### config.mk
export PLATFORM = ihp-sg13g2
export DESIGN_NAME = fetch_queue
export DESIGN_NICKNAME = d
export VERILOG_FILES = /design/src/rtl/fetch_queue.sv
export SDC_FILE = /design/constraint.sdc
export NUM_CORES = 1
export LEC_CHECK = 0
export ABC_AREA = 0
export BUFFER_PORTS_ARGS = -buffer_cell sg13g2_buf_2
export CAP_MARGIN = 20
export CORE_UTILIZATION = 50
export DETAILED_ROUTE_END_ITERATION = 12
export HOLD_SLACK_MARGIN = 0.12
export PLACE_DENSITY_LB_ADDON = 0.2
export SYNTH_ARGS = -nofsm -noshare
export SYNTH_HDL_FRONTEND = slang
export SYNTH_SLANG_ARGS = --single-unit
### constraint.sdc
create_clock -name clk -period 2.4 [get_ports clk]
set_input_delay 0.24 -clock clk [delete_from_list [all_inputs] [get_ports clk]]
set_output_delay 0.24 -clock clk [all_outputs]
set_load 0.02 [all_outputs]
### src/rtl/fetch_queue.sv
// Instruction fetch unit: owns the PC, reads a 1-cycle-latency ROM and buffers words in a prefetch FIFO for decode.
// Define FETCH_STATS_EN to add the saturating stall_cnt output (decode ready but nothing valid).
module fetch_queue #(
    parameter int INSTR_W = 4,
    parameter int OPER_W  = 4,
    parameter int ADDR_W  = 12,
    parameter int DEPTH   = 4
) (
    input  logic                        clk,
    input  logic                        reset,
    output logic                        mem_req,
    output logic [ADDR_W-1:0]           mem_addr,
    input  logic [INSTR_W+OPER_W-1:0]   mem_data,
    input  logic                        branch_en,
    input  logic [ADDR_W-1:0]           branch_target,
    output logic                        out_valid,
    input  logic                        out_ready,
    output logic [INSTR_W-1:0]          instr,
    output logic [OPER_W-1:0]           operand,
    output logic [ADDR_W-1:0]           out_pc
`ifdef FETCH_STATS_EN
    ,
    output logic [15:0]                 stall_cnt
`endif
);

    localparam int WORD_W = INSTR_W + OPER_W;
    localparam int PTR_W  = $clog2(DEPTH);
    localparam int CNT_W  = PTR_W + 1;

    logic [ADDR_W-1:0] pc;
    logic              inflight;
    logic [ADDR_W-1:0] inflightAddr;

    logic [WORD_W-1:0] dataQ [DEPTH];
    logic [ADDR_W-1:0] addrQ [DEPTH];
    logic [PTR_W-1:0]  rdPtr;
    logic [PTR_W-1:0]  wrPtr;
    logic [CNT_W-1:0]  count;

    logic              push;
    logic              pop;
    logic [CNT_W:0]    occupancy;

    // Slots are reserved at issue time by counting the in-flight word, so a push never finds the FIFO full.
    assign occupancy = {1'b0, count} + {{CNT_W{1'b0}}, inflight};
    assign mem_req   = !reset && !branch_en && (occupancy < (CNT_W+1)'(DEPTH));
    assign mem_addr  = pc;

    // A word arriving in a branch cycle belongs to the old path and is dropped with the flush.
    assign push      = inflight && !branch_en;
    assign out_valid = (count != '0);
    assign pop       = out_valid && out_ready;

    assign instr   = out_valid ? dataQ[rdPtr][WORD_W-1:OPER_W] : '0;
    assign operand = out_valid ? dataQ[rdPtr][OPER_W-1:0]      : '0;
    assign out_pc  = out_valid ? addrQ[rdPtr]                  : '0;

    always_ff @(posedge clk or posedge reset) begin
        if (reset) begin
            pc           <= '0;
            inflight     <= 1'b0;
            inflightAddr <= '0;
        end else begin
            inflight <= mem_req;
            if (mem_req) begin
                inflightAddr <= pc;
                pc           <= pc + ADDR_W'(1);
            end else if (branch_en) begin
                pc <= branch_target;
            end
        end
    end

    always_ff @(posedge clk or posedge reset) begin
        if (reset) begin
            rdPtr <= '0;
            wrPtr <= '0;
            count <= '0;
        end else if (branch_en) begin
            rdPtr <= '0;
            wrPtr <= '0;
            count <= '0;
        end else begin
            if (pop) begin
                rdPtr <= rdPtr + PTR_W'(1);
            end
            if (push) begin
                wrPtr <= wrPtr + PTR_W'(1);
            end
            case ({push, pop})
                2'b10:   count <= count + CNT_W'(1);
                2'b01:   count <= count - CNT_W'(1);
                default: count <= count;
            endcase
        end
    end

    // Storage is cleared on reset so no stale entry can ever reach the outputs.
    always_ff @(posedge clk or posedge reset) begin
        if (reset) begin
            for (int i = 0; i < DEPTH; i++) begin
                dataQ[i] <= '0;
                addrQ[i] <= '0;
            end
        end else if (push) begin
            dataQ[wrPtr] <= mem_data;
            addrQ[wrPtr] <= inflightAddr;
        end
    end

`ifdef FETCH_STATS_EN
    always_ff @(posedge clk or posedge reset) begin
        if (reset) begin
            stall_cnt <= '0;
        end else if (out_ready && !out_valid && (stall_cnt != 16'hFFFF)) begin
            stall_cnt <= stall_cnt + 16'd1;
        end
    end
`endif

endmodule
==> results of run 1 <==
[registers in the layout, summed over array words and instances (netlist names)]
signal / flops
count: 3
rdPtr: 2
addrQ: 48
inflight: 1
wrPtr: 2
mem_addr: 12
dataQ: 32
inflightAddr: 12
[cells by family after synthesis]
group           share of synthesized area
flops                               0.578
mux                                 0.247
simple gates                       0.0904
buf+inv                            0.0377
compound gates                     0.0367
xor+xnor                           0.0107
[through the flow]
step / cells / hold WS [ns]
global placement: 468 / 0.308
CTS: 503 / 0.122
detailed placement: 468 / 0.310
global route: 504 / 0.121
floorplan: 397 / 0.292
finish: 504 / 0.139
[report_power, final]
group / total (W) / switching, W / internal, W
Clock: 0.000921 / 0.000417 / 0.000504
Combinational: 0.000611 / 0.000248 / 0.000363
Sequential: 0.00310 / 0.000155 / 0.00295
[worst min path at each step]
| stage | endpoint | cells after the start | from |
|---|---|---|---|
| floorplan | inflightAddr[0] | 2 | inflightAddr[0] |
| global placement | addrQ[7] | 1 | addrQ[7] |
| detailed placement | dataQ[27] | 1 | dataQ[27] |
| CTS | count[1] | 3 | out_ready |
| global route | count[1] | 3 | out_ready |
| finish | count[1] | 3 | out_ready |
[cells in the mapped netlist (4+ instances only)]
cell type / n / area (um2)
dfrbpq_1: 112 / 5490
mux2_1: 87 / 1580
and2_1: 21 / 191
nand2_1: 21 / 152
mux4_1: 20 / 762
buf_2: 17 / 154
o21ai_1: 16 / 145
inv_1: 13 / 70.8
buf_1: 10 / 72.6
nor2_1: 10 / 72.6
a21oi_1: 8 / 72.6
nand3_1: 8 / 72.6
a22oi_1: 7 / 75.9
nor3_1: 7 / 63.5
nand2b_1: 5 / 45.4
nor2b_1: 5 / 45.4
nand4_1: 4 / 43.5
xor2_1: 4 / 58.1
[worst register-to-register path, stage by stage (launching register included)]
cell	delay, ns
dfrbpq_1	0.23
nor3_1	0.15
nand2_1	0.22
inv_1	0.24
buf_1	0.21
nand4_1	0.14
nand3_1	0.07
[per-layer routing]
metal	vias to the layer above	global-route usage	wire [um]
Metal5	-	0	0
Metal4	0	0	361
Metal3	50	0.123	7220
Metal2	1523	0.172	7640
Metal1	1753	-	-
[area by class of cell]
type,count,area [um2]
clock buffers,17,392
flip-flops and latches,112,5490
inverters,13,70.8
repair buffers,119,1150
multi-input cells,243,3650
fillers,948,7930
==> qor.yml, run 1 <==
placed_design:
  place_hpwl_um: 11600
  port_buffers: 57
  postPlaceCellArea_mm2: 0.0100
  pre_cts_slack_ns: 0.859
  place.gp.congestion: 0.510
global_route:
  grt_overflow: 0
  grt_max_degree: 17
  grt_pass1_wl_um: 24200
  grt_pass1_vias: 3680
  antenna_found_initial: 0
  grt_usage: 0.0726
critical_path:
  critPathCaptureType: "output port"
  cp.arrival_ns: 1.68
  crit_cells: 7
  startpoint: "branch_en"
  cpMaxStageDelayCell: "dlygate4sd3_1"
  crit_family: "buffers and inverters"
  critical_path_buf_inv_count: 5
  cp_max_fo: 8
  critPathLaunchType: "input port"
  critical_path.cell_chain: "dlygate4sd3_1, buf_2, nor3_1, nand2_1, inv_1, buf_1, buf_2"
  reg2reg_depth: 6
  worst-setup-path-type: "in2out"
  r2r_start: "count[2]"
  r2r_slack_ns: 1.01
  crit_required_ns: 2.16
  reg2reg_to: "mem_addr[5]"
  max_stage_delay_ns: 0.36
  crit_end: "mem_req"
  path_common_cell: "buf_2"
detailed_routing:
  via_count: 3326
  viasPerCell: 6.60
  drc: 0
  ant_nets: 0
  drt-total-wl_um: 15200
  wire_per_inst_um: 30.2
  drt_iter0_markers: 153
  dr.pass1.iters: 4
sta:
  fin_crit_sh: 0.801
  final-max-slew-violation-count: 0
  fin_ws_ns: 0.478
  rsz0062_at_grt: "false"
  setup_tns_ns: 0
  fmax_mhz: 520
  relSlewSlack: 0.776
  finClkSkew_ns: 0.00474
  min_period_ns: 1.92
  drv_fanout: 1
  hold_viol_final: 0
  setup_viol: 0
  worstMarginPinSlew_ns: 0.561
power:
  total_power_w: 0.00463
  irDropWorstVdd_mv: 4.46
  leakagePower_nw: 563
  p_per_area_mw_per_mm2: 431
logic_synthesis:
  synth_top_flop_cell: "dfrbpq_1"
  netlist_area_mm2: 0.00949
  synthCells: 397
  synthesis.nets: 421
  ys_ff_latch: 112
  synth_cell_types: 29
  yosys_warnings: 1
  synth.yosys.seq_area_share: 0.578
  synth.avg_cell_area_um2: 23.9
cells_and_area:
  diodes: 0
  post-route-util: 0.575
  final_cell_mix: "dfrbpq_1 (112), mux2_1 (87), buf_2 (62), buf_1 (38)"
  final_common_cell: "dfrbpq_1"
  syn2layout_area_growth_pct: 13.2
  design_area_mm2: 0.0107
  drive_above_1_share: 0.159
  nNetsFinal: 530
flow_run:
  drv_cap: 0
cts:
  clk_pin_slew_ns: 0.04
  cts.sinks: 112
  post-cts-setup-buffers: 0
  cts_resized: 0
  insertion_delay_ns: 0.35
  cts-root-buf: "buf_4"
  cts_buffers: 17
  cts_hold_buf: 18
  cts_tree: "done"
  cts_buffer_depth: 2
  h-tree-depth: 4
hold_path:
  min_path_type: "in2reg"
die:
  start_util: 0.508
  ios: 58
  die_x_um: 173
  fp.dieArea_mm2: 0.0299
  rows: 36
  die_h_um: 173
  n_tap_cell: 0
  core_area_mm2: 0.0187
run_status:
  status: "finished, violations left"
  violations: "max-fanout violations"
Note: power is estimated with default switching activity, not from simulation.
==> run 2: changes to the inputs <==
--- a/config.mk
+++ b/config.mk
@@ -5,7 +5,7 @@
 export SDC_FILE = /design/constraint.sdc
 export NUM_CORES = 1
 export LEC_CHECK = 0
-export ABC_AREA = 0
+export ABC_AREA = 1
 export BUFFER_PORTS_ARGS = -buffer_cell sg13g2_buf_2
 export CAP_MARGIN = 20
 export CORE_UTILIZATION = 50
==> constraint.sdc (replaced) <==
create_clock -name clk -period 1.8 [get_ports clk]
set_input_delay 0.18 -clock clk [delete_from_list [all_inputs] [get_ports clk]]
set_output_delay 0.18 -clock clk [all_outputs]
set_load 0.02 [all_outputs]
==> run 2 against run 1 <==
  * The flow still finishes with violations (max-fanout violations)
  * Setup slack worse by 0.28 ns
  * Utilization increased by 1.5 points
  * Synthesized area is 0.99% higher
  * Clock-buffer cell count stayed put
  * Total power up 66%
  * First-iteration DRC count rose by 42%
  * Synthesized cell count up 55%
  * Largest power group unchanged
==> qor.yml, run 2 <==
run_status:
  status: "finished, violations left"
  violations: "max-fanout violations"
global_route:
  grt_pass1_vias: 4633
  grt_max_degree: 17
  grt_overflow: 0
  grt_usage: 0.0804
  grt_pass1_wl_um: 28500
  antenna_found_initial: 0
detailed_routing:
  via_count: 4484
  wl_metal2_um: 8660
  wl_metal4_um: 615
  wl_metal3_um: 7940
  drc: 0
  drt-total-wl_um: 17200
  dr.pass1.iters: 5
  drt_iter0_markers: 218
  ant_nets: 0
  viasPerCell: 6.03
  wire_per_inst_um: 23.2
cts:
  cts_buffers: 17
  cts_tree: "done"
  cts_hold_buf: 21
  h-tree-depth: 4
  insertion_delay_ns: 0.34
  post-cts-setup-buffers: 0
  cts.sinks: 112
  cts-root-buf: "buf_4"
  cts_resized: 0
  clk_pin_slew_ns: 0.04
  cts_buffer_depth: 2
sta:
  setup_viol: 0
  rsz0062_at_grt: "false"
  fin_crit_sh: 0.892
  min_period_ns: 1.61
  setup_tns_ns: 0
  hold_viol_final: 0
  drv_fanout: 1
  finClkSkew_ns: 0.00368
  fmax_mhz: 623
  final-max-slew-violation-count: 0
  relSlewSlack: 0.905
  worstMarginPinSlew_ns: 0.238
flow_run:
  drv_cap: 0
power:
  leakagePower_nw: 540
  p_per_area_mw_per_mm2: 694
  irDropWorstVdd_mv: 16.2
critical_path:
  cpMaxStageDelayCell: "buf_1"
  max_stage_delay_ns: 0.23
  cp.arrival_ns: 1.43
  cp_max_fo: 8
  crit_family: "buffers and inverters"
  r2r_slack_ns: 0.53
  worst-setup-path-type: "reg2out"
  critical_path_buf_inv_count: 3
  r2r_start: "inflight"
  critical_path.cell_chain: "nor2_1, nand2_1, inv_1, buf_1, a21oi_1, buf_2"
  critPathCaptureType: "output port"
  startpoint: "count[0]"
  critPathLaunchType: "flop"
  crit_required_ns: 1.62
logic_synthesis:
  yosysTopAreaCell: "dfrbpq_1"
  yosys-top-cells-area: "dfrbpq_1 (57%), o21ai_1 (11%), nand2_1 (8.2%)"
  synthCells: 614
  synth.avg_cell_area_um2: 15.6
  yosysMostFrequentCell: "o21ai_1"
  synth.yosys.seq_area_share: 0.572
  post-synth-top-area-fraction: 0.572
  yosys-top-cells-count: "o21ai_1 (120), dfrbpq_1 (112), nand2_1 (108)"
  synth_top_flop_cell: "dfrbpq_1"
  yosys_warnings: 1
  ys_ff_latch: 112
  synthesis.nets: 638
  synth_cell_types: 26
  netlist_area_mm2: 0.00959
cells_and_area:
  seqCellArea_mm2: 0.00549
  regMostFlops: "addrQ"
  final_cell_mix: "o21ai_1 (120), dfrbpq_1 (112), nand2_1 (108), buf_1 (71), inv_1 (67)"
  n_fill_cell: 1004
  nNetsFinal: 770
  diodes: 0
  largest_reg_flops: 48
  biggestRegsByFlops: "addrQ: 48 flops, dataQ: 32 flops"
  syn2layout_area_growth_pct: 15.4
  drive_above_1_share: 0.116
  final_common_cell: "o21ai_1"
  design_area_mm2: 0.0111
  multi_input_area_mm2: 0.00339
placed_design:
  place_hpwl_um: 13100
  place.gp.congestion: 0.502
  postPlaceCellArea_mm2: 0.0103
  port_buffers: 57
die:
  rows: 36
  ios: 58
  start_util: 0.511
  die_h_um: 173
  die_x_um: 173
  n_tap_cell: 0
  fp.dieArea_mm2: 0.0301
  core_area_mm2: 0.0187
hold_path:
  min-delay-start: "out_ready"
  min_path_type: "in2reg"
==> run 2: changes by cell type after synthesis, moves of 36 or more <==
| cell | change |
|---|---|
| mux2_1 | -87 |
| inv_1 | +55 |
| a21oi_1 | +46 |
| o21ai_1 | +104 |
| nand2b_1 | +36 |
| nand2_1 | +87 |
==> run 2: final timing paths <==
path                       cells past startpoint          endpoint
setup / recovery                               6         out_pc[7]
hold / removal                                 5          rdPtr[0]
setup reg to reg                               6         addrQ[17]
hold reg to reg                                2         addrQ[44]
max in group asynchronous                      5         addrQ[30]
min in group asynchronous                      3  inflightAddr[10]
==> run 2: kinds of logic after synthesis <==
| logic type | Yosys count | share of synthesized area |
|---|---|---|
| compound gates | 185 | 0.178 |
| xor+xnor | 2 | 0.00303 |
| buf+inv | 110 | 0.0744 |
| flops | 112 | 0.572 |
| simple gates | 205 | 0.172 |
==> run 2: metal layers <==
metal   vias up  global-route usage  share of wire
Metal1     2356                   -              -
Metal2     2032               0.195           0.50
Metal3       94               0.133           0.46
Metal4        2            0.000299          0.036
Metal5        -                   0        0.00070
==> run 2: worst min-delay path, stage by stage <==
cell and delay (ns):
buf_2 0.06, nand2_1 0.05, inv_1 0.05, nor2_1 0.06
nor3_1 0.05
==> run 2: area by class of cell <==
type	instances	area share
Timing Repair Buffer	152	0.127
Clock buffer	17	0.0354
Sequential cell	112	0.496
Multi-Input combinational cell	392	0.306
Inverter	71	0.0359
==> run 2: where the power goes <==
group	switching (W)	total, W	internal, W
logic	0.00116	0.00190	0.000740
clock network	0.000560	0.00123	0.000672
registers	0.000235	0.00455	0.00432
total	0.00195	0.00768	0.00573
==> run 2: per-stage QoR <==
stage | hold slack, ns | setup slack [ns] | power, W | std cells | util
after detailed placement | 0.280 | 0.494 | 0.00647 | 706 | 0.551
after global routing | 0.136 | 0.00924 | 0.00810 | 744 | 0.590
after global placement | 0.275 | 0.559 | 0.00642 | 706 | 0.551
final | 0.150 | 0.195 | 0.00768 | 744 | 0.590
after CTS | 0.132 | 0.162 | 0.00774 | 744 | 0.590
after floorplan | 0.262 | 0.431 | 0.00579 | 614 | -
==> run 3: changes to the inputs <==
--- a/config.mk
+++ b/config.mk
@@ -10,8 +10,10 @@
 export CAP_MARGIN = 20
 export CORE_UTILIZATION = 50
 export DETAILED_ROUTE_END_ITERATION = 12
+export GPL_ROUTABILITY_DRIVEN = 1
 export HOLD_SLACK_MARGIN = 0.12
 export PLACE_DENSITY_LB_ADDON = 0.2
+export REMOVE_ABC_BUFFERS = 1
 export SYNTH_ARGS = -nofsm -noshare
 export SYNTH_HDL_FRONTEND = slang
 export SYNTH_SLANG_ARGS = --single-unit
==> constraint.sdc (replaced) <==
create_clock -name clk -period 1.8 [get_ports clk]
set_input_delay 0.36 -clock clk [delete_from_list [all_inputs] [get_ports clk]]
set_output_delay 0.36 -clock clk [all_outputs]
set_load 0.02 [all_outputs]
==> run 3 against run 2 <==
  * The flow still finishes with violations (max-fanout violations)
  * Hold slack improved by 0.040 ns
  * First-iteration DRC count decreased by 11%
  * Combinational power about the same
  * Register-to-register slack got worse by 0.03 ns
  * Global-route usage increased by 0.11 points
  * Critical endpoint is now operand[2]
==> qor.yml, run 3 (same netlist as run 2, synthesis figures left out) <==
placed_design:
  place.gp.congestion: 0.547
  port_buffers: 57
  dp_cells: 708
  place_hpwl_um: 13700
  pre_cts_slack_ns: 0.291
  postPlaceCellArea_mm2: 0.0104
cells_and_area:
  design_area_mm2: 0.0108
  syn2layout_area_growth_pct: 12.5
  diodes: 0
  final_common_cell: "o21ai_1"
  largest_reg_flops: 48
  nNetsFinal: 751
  regMostFlops: "addrQ"
  biggestRegsByFlops: "addrQ: 48 flops, dataQ: 32 flops"
  drive_above_1_share: 0.148
  instances_no_fill: 725
  final_cell_mix: "o21ai_1 (120), dfrbpq_1 (112), nand2_1 (108), buf_2 (78), inv_1 (66)"
global_route:
  grt_overflow: 0
  grt_usage: 0.0815
  grt_pass1_vias: 4636
  antenna_found_initial: 0
  grt_max_degree: 17
  grt_pass1_wl_um: 29100
sta:
  final-max-slew-violation-count: 0
  setup_tns_ns: 0
  finClkSkew_ns: 0.00367
  drv_fanout: 1
  min_period_ns: 1.66
  worstMarginPinSlew_ns: 0.311
  hold_viol_final: 0
  holdWs_ns: 0.190
  relSlewSlack: 0.876
  fin_ws_ns: 0.139
  fin_crit_sh: 0.923
  fmax_mhz: 602
  rsz0062_at_grt: "false"
  setup_viol: 0
critical_path:
  critPathLaunchType: "flop"
  crit_family: "buffers and inverters"
  r2r_slack_ns: 0.50
  worst-setup-path-type: "reg2out"
  cpMaxStageDelayCell: "dfrbpq_1"
  critical_path.cell_chain: "inv_4, buf_2, buf_1, a21oi_1, o21ai_1, a21oi_1, buf_2"
  cp_max_fo: 8
  critical_path_buf_inv_count: 4
  r2r_start: "mem_addr[1]"
  critPathCaptureType: "output port"
  max_stage_delay_ns: 0.26
  crit_required_ns: 1.44
  reg2reg_to: "mem_addr[11]"
  cp.arrival_ns: 1.30
  reg2reg_depth: 8
power:
  irDropWorstVdd_mv: 14.3
  p_per_area_mw_per_mm2: 713
  clkPwrFrac: 0.159
  intPower_w: 0.00573
  seq_power_share: 0.593
  switching_share: 0.256
  leakagePower_nw: 546
  switching_power_w: 0.00197
  p_comb_frac: 0.248
die:
  die_x_um: 173
  rows: 36
  start_util: 0.511
  n_tap_cell: 0
  fp.dieArea_mm2: 0.0301
  die_h_um: 173
  core_area_mm2: 0.0187
  ios: 58
hold_path:
  min-delay-start: "branch_en"
  worstHoldEndpoint: "rdPtr[0]"
  hold_depth: 2
  min_path_type: "in2reg"
detailed_routing:
  ant_nets: 0
  via_count: 4473
  drt_iter0_markers: 194
  viasPerCell: 6.17
  dr.pass1.iters: 4
  drc: 0
  wire_per_inst_um: 24.5
  drt-total-wl_um: 17800
cts:
  insertion_delay_ns: 0.34
  h-tree-depth: 4
  clk_pin_slew_ns: 0.04
  cts-root-buf: "buf_4"
  post-cts-setup-buffers: 0
  cts_tree: "done"
  cts_buffer_depth: 2
  cts_buffers: 17
  cts.sinks: 112
flow_run:
  drv_cap: 0
run_status:
  violations: "max-fanout violations"
  status: "finished, violations left"
-- run 3: layout make-up --
class	instances	area (um2)
Clock buffer	17	392
Fill cell	1059	7960
Inverter	71	403
Multi-Input combinational cell	392	3390
Sequential cell	112	5490
Timing Repair Buffer	133	1120
-- run 3: through the flow --
stage                      util  total power, W
after CTS                 0.574         0.00772
final                     0.576         0.00770
after global routing      0.576         0.00808
after floorplan               -         0.00575
after global placement    0.553         0.00644
after detailed placement  0.553         0.00650
-- run 3: worst max path at each step --
stage / startpoint / to / slack (ns) / depth (start not counted)
3_3_place_gp: branch_en / addrQ[42] / 0.35 / 6
5_1_grt: count[0] / out_pc[4] / 0.02 / 6
4_1_cts: rdPtr[1] / out_pc[4] / 0.04 / 6
3_5_place_dp: branch_en / dataQ[15] / 0.29 / 5
2_1_floorplan: reset / addrQ[0] / -0.69 / 1
6_report: rdPtr[0] / operand[2] / 0.14 / 7
-- run 3: timing repair --
item                       4_1_cts  5_1_grt
setup endpoints to repair        2       20
gates resized for setup          1       13
hold buffers                     0        0
-- run 3: metal layers --
layer	GRT usage	wire (um)	up-vias
Metal2	0.202	9280	2091
Metal1	-	-	2312
Metal4	0.00224	361	0
Metal3	0.130	8140	70
Metal5	0	0	-
-- run 3: power by group through the flow --
stage               Clock (W)  Sequential [W]  Combinational, W
global placement            0         0.00457           0.00186
finish                0.00122         0.00456           0.00191
detailed placement          0         0.00459           0.00190
CTS                   0.00125         0.00456           0.00192
global route          0.00133         0.00462           0.00213
floorplan                   0         0.00458           0.00117
